<file path="src/rtl/shift_pkg.sv">
// Shared encodings for the iterative ARM shifter.
// Shift types, FSM states and a constant log2 helper.
package shift_pkg;

   localparam logic [1:0] SH_LSL = 2'b00;
   localparam logic [1:0] SH_LSR = 2'b01;
   localparam logic [1:0] SH_ASR = 2'b10;
   localparam logic [1:0] SH_ROR = 2'b11;

   localparam logic [1:0] ST_IDLE = 2'd0;
   localparam logic [1:0] ST_BUSY = 2'd1;
   localparam logic [1:0] ST_DONE = 2'd2;

   // Bits needed to hold values 0..n-1.
   function automatic int clog2(input int n);
      int r;
      r = 0;
      for (int i = 0; i < 32; i++)
         if ((1 << r) < n) r++;
      return r;
   endfunction

endpackage

</file>
<file path="src/rtl/shift_step.sv">
// One combinational shift step of 0..STEP positions.
// Ports: val_i/k_i/sh_i/carry_i in; val_o/carry_o out.
module shift_step
   import shift_pkg::*;
#(
   parameter int WIDTH = 32,
   parameter int STEP  = 4,
   parameter int KW    = 3
) (
   input  logic [WIDTH-1:0] val_i,
   input  logic [KW-1:0]    k_i,
   input  logic [1:0]       sh_i,
   input  logic             carry_i,
   output logic [WIDTH-1:0] val_o,
   output logic             carry_o
);

   int kk;
   logic [WIDTH-1:0] pre_l;
   logic [WIDTH-1:0] pre_r;

   always_comb begin
      kk      = int'(k_i);
      val_o   = val_i;
      carry_o = carry_i;
      pre_l   = '0;
      pre_r   = '0;
      if (kk != 0) begin
         // Shift by k-1 first so the last bit out lands at a fixed index.
         pre_l = val_i << (kk - 1);
         pre_r = val_i >> (kk - 1);
         case (sh_i)
            SH_LSL: begin
               val_o   = val_i << kk;
               carry_o = pre_l[WIDTH-1];
            end
            SH_LSR: begin
               val_o   = val_i >> kk;
               carry_o = pre_r[0];
            end
            SH_ASR: begin
               val_o   = $signed(val_i) >>> kk;
               carry_o = pre_r[0];
            end
            default: begin
               // ROR: carry is the bit that wraps into the MSB.
               val_o   = (val_i >> kk) | (val_i << (WIDTH - kk));
               carry_o = pre_r[0];
            end
         endcase
      end
   end

endmodule

</file>
<file path="src/rtl/shift_unit_seq.sv">
// Multi-cycle ARM shifter operand unit (LSL/LSR/ASR/ROR/RRX/bypass).
// Ports: in_* request handshake, out_* result handshake, result/carry_out.
module shift_unit_seq
   import shift_pkg::*;
#(
   parameter int WIDTH = 32,
   parameter int AMT_W = 8,
   parameter int STEP  = 4
) (
   input  logic             clk,
   input  logic             reset,
   input  logic             in_valid,
   output logic             in_ready,
   input  logic [WIDTH-1:0] data_in,
   input  logic [1:0]       sh,
   input  logic [AMT_W-1:0] amount,
   input  logic             rrx,
   input  logic             bypass,
   input  logic             carry_in,
   output logic             out_valid,
   input  logic             out_ready,
   output logic [WIDTH-1:0] result,
   output logic             carry_out
);

   localparam int RW = clog2(WIDTH + 1);
   localparam int KW = clog2(STEP + 1);

   logic [1:0]       state_q, state_d;
   logic [WIDTH-1:0] val_q, val_d;
   logic             carry_q, carry_d;
   logic [RW-1:0]    rem_q, rem_d;
   logic [1:0]       sh_q, sh_d;
   logic             over_q, over_d;

   logic [KW-1:0]    k;
   logic [WIDTH-1:0] step_val;
   logic             step_c;
   int               amt;
   int               neff;

   assign k = (rem_q > RW'(STEP)) ? KW'(STEP) : rem_q[KW-1:0];

   shift_step #(
      .WIDTH (WIDTH),
      .STEP  (STEP),
      .KW    (KW)
   ) u_step (
      .val_i   (val_q),
      .k_i     (k),
      .sh_i    (sh_q),
      .carry_i (carry_q),
      .val_o   (step_val),
      .carry_o (step_c)
   );

   always_comb begin
      state_d = state_q;
      val_d   = val_q;
      carry_d = carry_q;
      rem_d   = rem_q;
      sh_d    = sh_q;
      over_d  = over_q;
      amt     = int'(amount);
      neff    = 0;
      case (state_q)
         ST_IDLE: begin
            if (in_valid) begin
               val_d   = data_in;
               carry_d = carry_in;
               sh_d    = sh;
               over_d  = 1'b0;
               if (bypass) begin
                  neff = 0;
               end else if (sh == SH_ROR && rrx) begin
                  val_d   = {carry_in, data_in[WIDTH-1:1]};
                  carry_d = data_in[0];
               end else if (amt == 0) begin
                  neff = 0;
               end else if (sh == SH_ROR) begin
                  neff = amt % WIDTH;
                  // Whole rotations leave data intact, carry = MSB.
                  if (neff == 0) carry_d = data_in[WIDTH-1];
               end else begin
                  neff   = (amt > WIDTH) ? WIDTH : amt;
                  over_d = (amt > WIDTH) && (sh != SH_ASR);
               end
               rem_d   = RW'(neff);
               state_d = (neff == 0) ? ST_DONE : ST_BUSY;
            end
         end
         ST_BUSY: begin
            val_d   = step_val;
            carry_d = step_c;
            rem_d   = rem_q - RW'(k);
            if (rem_d == '0) begin
               state_d = ST_DONE;
               if (over_q) begin
                  val_d   = '0;
                  carry_d = 1'b0;
               end
            end
         end
         ST_DONE: begin
            if (out_ready) state_d = ST_IDLE;
         end
         default: state_d = ST_IDLE;
      endcase
   end

   always_ff @(posedge clk or posedge reset) begin
      if (reset) begin
         state_q <= ST_IDLE;
         val_q   <= '0;
         carry_q <= 1'b0;
         rem_q   <= '0;
         sh_q    <= SH_LSL;
         over_q  <= 1'b0;
      end else begin
         state_q <= state_d;
         val_q   <= val_d;
         carry_q <= carry_d;
         rem_q   <= rem_d;
         sh_q    <= sh_d;
         over_q  <= over_d;
      end
   end

   assign in_ready  = (state_q == ST_IDLE);
   assign out_valid = (state_q == ST_DONE);
   assign result    = val_q;
   assign carry_out = carry_q;

endmodule

</file>
<file path="config.mk">
export PLATFORM = asap7
export DESIGN_NAME = shift_unit_seq
export DESIGN_NICKNAME = d
export VERILOG_FILES = /design/src/rtl/shift_pkg.sv /design/src/rtl/shift_step.sv /design/src/rtl/shift_unit_seq.sv
export SDC_FILE = /design/constraint.sdc
export NUM_CORES = 1
export LEC_CHECK = 0
export BUFFER_PORTS_ARGS = -buffer_cell BUFx4_ASAP7_75t_R
export CAP_MARGIN = 0
export CORE_UTILIZATION = 45
export CORNER = WC
export CTS_CLUSTER_SIZE = 30
export DETAILED_ROUTE_END_ITERATION = 12
export GPL_ROUTABILITY_DRIVEN = 0
export PLACE_DENSITY_LB_ADDON = 0.05
export SLEW_MARGIN = 30
export SYNTH_ARGS = -nofsm -noshare
export SYNTH_HDL_FRONTEND = slang
export SYNTH_SLANG_ARGS = --single-unit
</file>
<file path="constraint.sdc">
# times in ps, capacitances in fF
create_clock -name clk -period 1254 [get_ports clk]
set_input_delay 250.8 -clock clk [delete_from_list [all_inputs] [get_ports clk]]
set_output_delay 250.8 -clock clk [all_outputs]
set_load 1 [all_outputs]
</file>
==> qor.yml <==
sta:
  rsz0062_at_grt: "false"
  relSlewSlack_pct: 36.5
  fin_tns_setup_ps: 0
  hold_viol: 0
  fin_skew_ps: 5.54
  fin_crit_ps: 797
  period_share_pct: 63.6
  fmax_mhz: 1250
  maxSlewViolCount: 0
  worstMarginPinSlew_ps: 203
  setup_viol: 0
worst_setup_path:
  r2r-end: "result[26]"
  start_kind: "flip-flop"
  r2r_slack_ps: 457
  startpoint: "rem_q[2]"
  required_ps: 1307
  critPathKind: "flip-flop to flip-flop"
  endpoint: "result[26]"
  rr_startpoint: "rem_q[2]"
  critPathCaptureType: "flip-flop"
  critPathMaxFanout: 47
  worstRegToRegCells: 8
  crit_arrival_ps: 851
drt:
  wl_m2_um: 924
  avgRoutedWirePerCell_um: 2.98
  drc_errors: 0
  vias: 7797
  ant_nets: 0
  post_drt_via_cell_ratio: 9.06
  wl_mm: 2.57
  firstDrtPassIters: 4
  wl_m4_um: 378
  drt_iter0_markers: 237
  route.m3.wl_mm: 1.19
placed_design:
  hpwl_mm: 1.84
  portBuffers: 83
cells_and_area:
  fin_nets: 812
  drive_gt1_share_pct: 36.6
  fill_cells: 1036
  area_growth_pct: 12.4
  antennaDiodeCount: 0
cts:
  root_buffer: "BUFx4"
  cts.htree.levels: 2
  cts_setup_buffers: 0
  cts_buffers: 5
  cts_resized: 0
  clk_pin_slew_ps: 41
  clock_path_buffers: 2
  cts_hold_buf: 0
  cts_tree: "done"
  worstSkewPairLatency_ps: 87
  cts.sinks: 44
outcome:
  status: "completed"
yosys:
  synth_most_common_cell: "AO21x1"
  synth_top_area_cell: "DFFASRHQNx1"
  synth-main-ff-cell: "DFFASRHQNx1"
  synth_seq_area_share_pct: 20.7
  ys_types: 41
  synth_area_um2: 80.7
  synthXorXnorAreaFrac_pct: 0.199
  synth-compound-area-share_pct: 47.8
  synth_cells: 687
  ys_warn_count: 1
  yosys.area_share.simple_pct: 21.5
  synthAdderAreaFrac_pct: 0
  synth_top_area_share_pct: 20.7
  ys_ff_latch: 44
  syn_area_per_cell_um2: 0.117
  synthArstFlopShare_pct: 100
  synth_area_leaders: "DFFASRHQNx1, AO21x1, AO221x1"
  synth_comb_area_leader: "compound AO/OA/AOI/OAI gates"
  synthTopCellsByCount: "AO21x1, BUFx2, AND2x2, OA21x2, INVx1"
power_and_ir_drop:
  p_per_area_nw_per_um2: 4520
  irDropWorstVdd_uv: 1230
  leakagePower_nw: 978
  power_mw: 0.410
die:
  boundaryPins: 84
  std_cell_rows: 49
  initial_core_util_pct: 45.7
  fp.dieArea_um2: 237
  die_height_um: 15.4
  coreArea_um2: 176
  die_w_um: 15.4
global_route:
  grt_overflow_total: 0
  grt_pass1_wl_mm: 3.82
  grt_pass1_vias: 6779
  grt_max_degree: 57
  track_usage_pct: 12.6
min_path:
  worstHoldPathType: "flip-flop to flip-flop"
  holdPathStages: 1
run:
  max_cap_viol_count: 0
stage by stage:
| stage | hold WS, ps | setup WS [ps] | utilization (%) | cells | cell area [um^2] |
|---|---|---|---|---|---|
| final | 101 | 457 | 51.4 | 861 | 90.7 |
| after detailed placement | 98.4 | 479 | 50.9 | 854 | 89.8 |
| after global routing | 102 | 441 | 51.4 | 861 | 90.7 |
| after CTS | 98.0 | 475 | 51.4 | 861 | 90.7 |
| after floorplan | 89.4 | 684 | - | 730 | 82.6 |
| after global placement | 96.9 | 486 | 50.3 | 847 | 88.8 |
logic make-up after synthesis:
family / after synthesis
buffers and inverters: 119
and+or+nand+nor: 189
other: 1
AOI/OAI and AO/OA: 333
xor gates and xnor gates: 1
DFF: 44
how the worst min path moves through the flow:
| stage | start | to | slack (ps) |
|---|---|---|---|
| global placement | result[4] | result[4] | 97 |
| CTS | over_q | over_q | 98 |
| floorplan | over_q | over_q | 89 |
| detailed placement | over_q | over_q | 98 |
| finish | over_q | over_q | 101 |
| global route | over_q | over_q | 102 |
cell usage in the layout, fill, tap and decap left out, types with 25 or more instances in the layout:
cell	n
TIEHIx1	44
OA21x2	52
AND2x2	56
AO21x1	105
AO32x1	32
BUFx4	88
NAND2x1	44
INVx1	43
AO221x1	38
AND3x1	25
DFFASRHQNx1	44
final cells by class:
cell class / count / area (um^2) / share of cell area [%]
Inverter: 45 / 2.01 / 2.22
Sequential cell: 44 / 16.7 / 18.4
Clock buffer: 7 / 0.860 / 0.949
Tap cell: 98 / 2.86 / 3.15
Multi-Input combinational cell: 523 / 56.0 / 61.8
Timing Repair Buffer: 100 / 10.3 / 11.4
Tie cell: 44 / 1.92 / 2.12
routing by layer:
layer  global-route usage [%]  vias up  part of all wire (%)
M1                          -     2689                     -
M2                       29.1     4268                    36
M3                       24.4      741                    46
M4                       4.97       99                    15
M5                       2.76        0                   2.9
M6                          0        0                     0
M7                          0        -                     0
flip-flops by register name, indices dropped and copies added, names as in the netlist:
| register | cells |
|---|---|
| carry_out | 1 |
| over_q | 1 |
| rem_q | 6 |
| result | 32 |
| sh_q | 2 |
| state_q | 2 |
power breakdown:
group | leakage (nW) | internal [mW] | switching, mW | total, mW
Combinational | 859 | 0.149 | 0.155 | 0.306
Sequential | 104 | 0.0547 | 0.0278 | 0.0827
Clock | 14.9 | 0.00986 | 0.0119 | 0.0218
critical path, stage by stage (launching register included):
cell	delay [ps]
DFFASRHQNx1	139
AND4x2	156
BUFx5	120
NAND2x1	75
BUFx2	88
AO21x1	53
OA222x2	48
OR3x1	49
AOI22x1	22
Note: power is estimated with default switching activity, not from simulation.
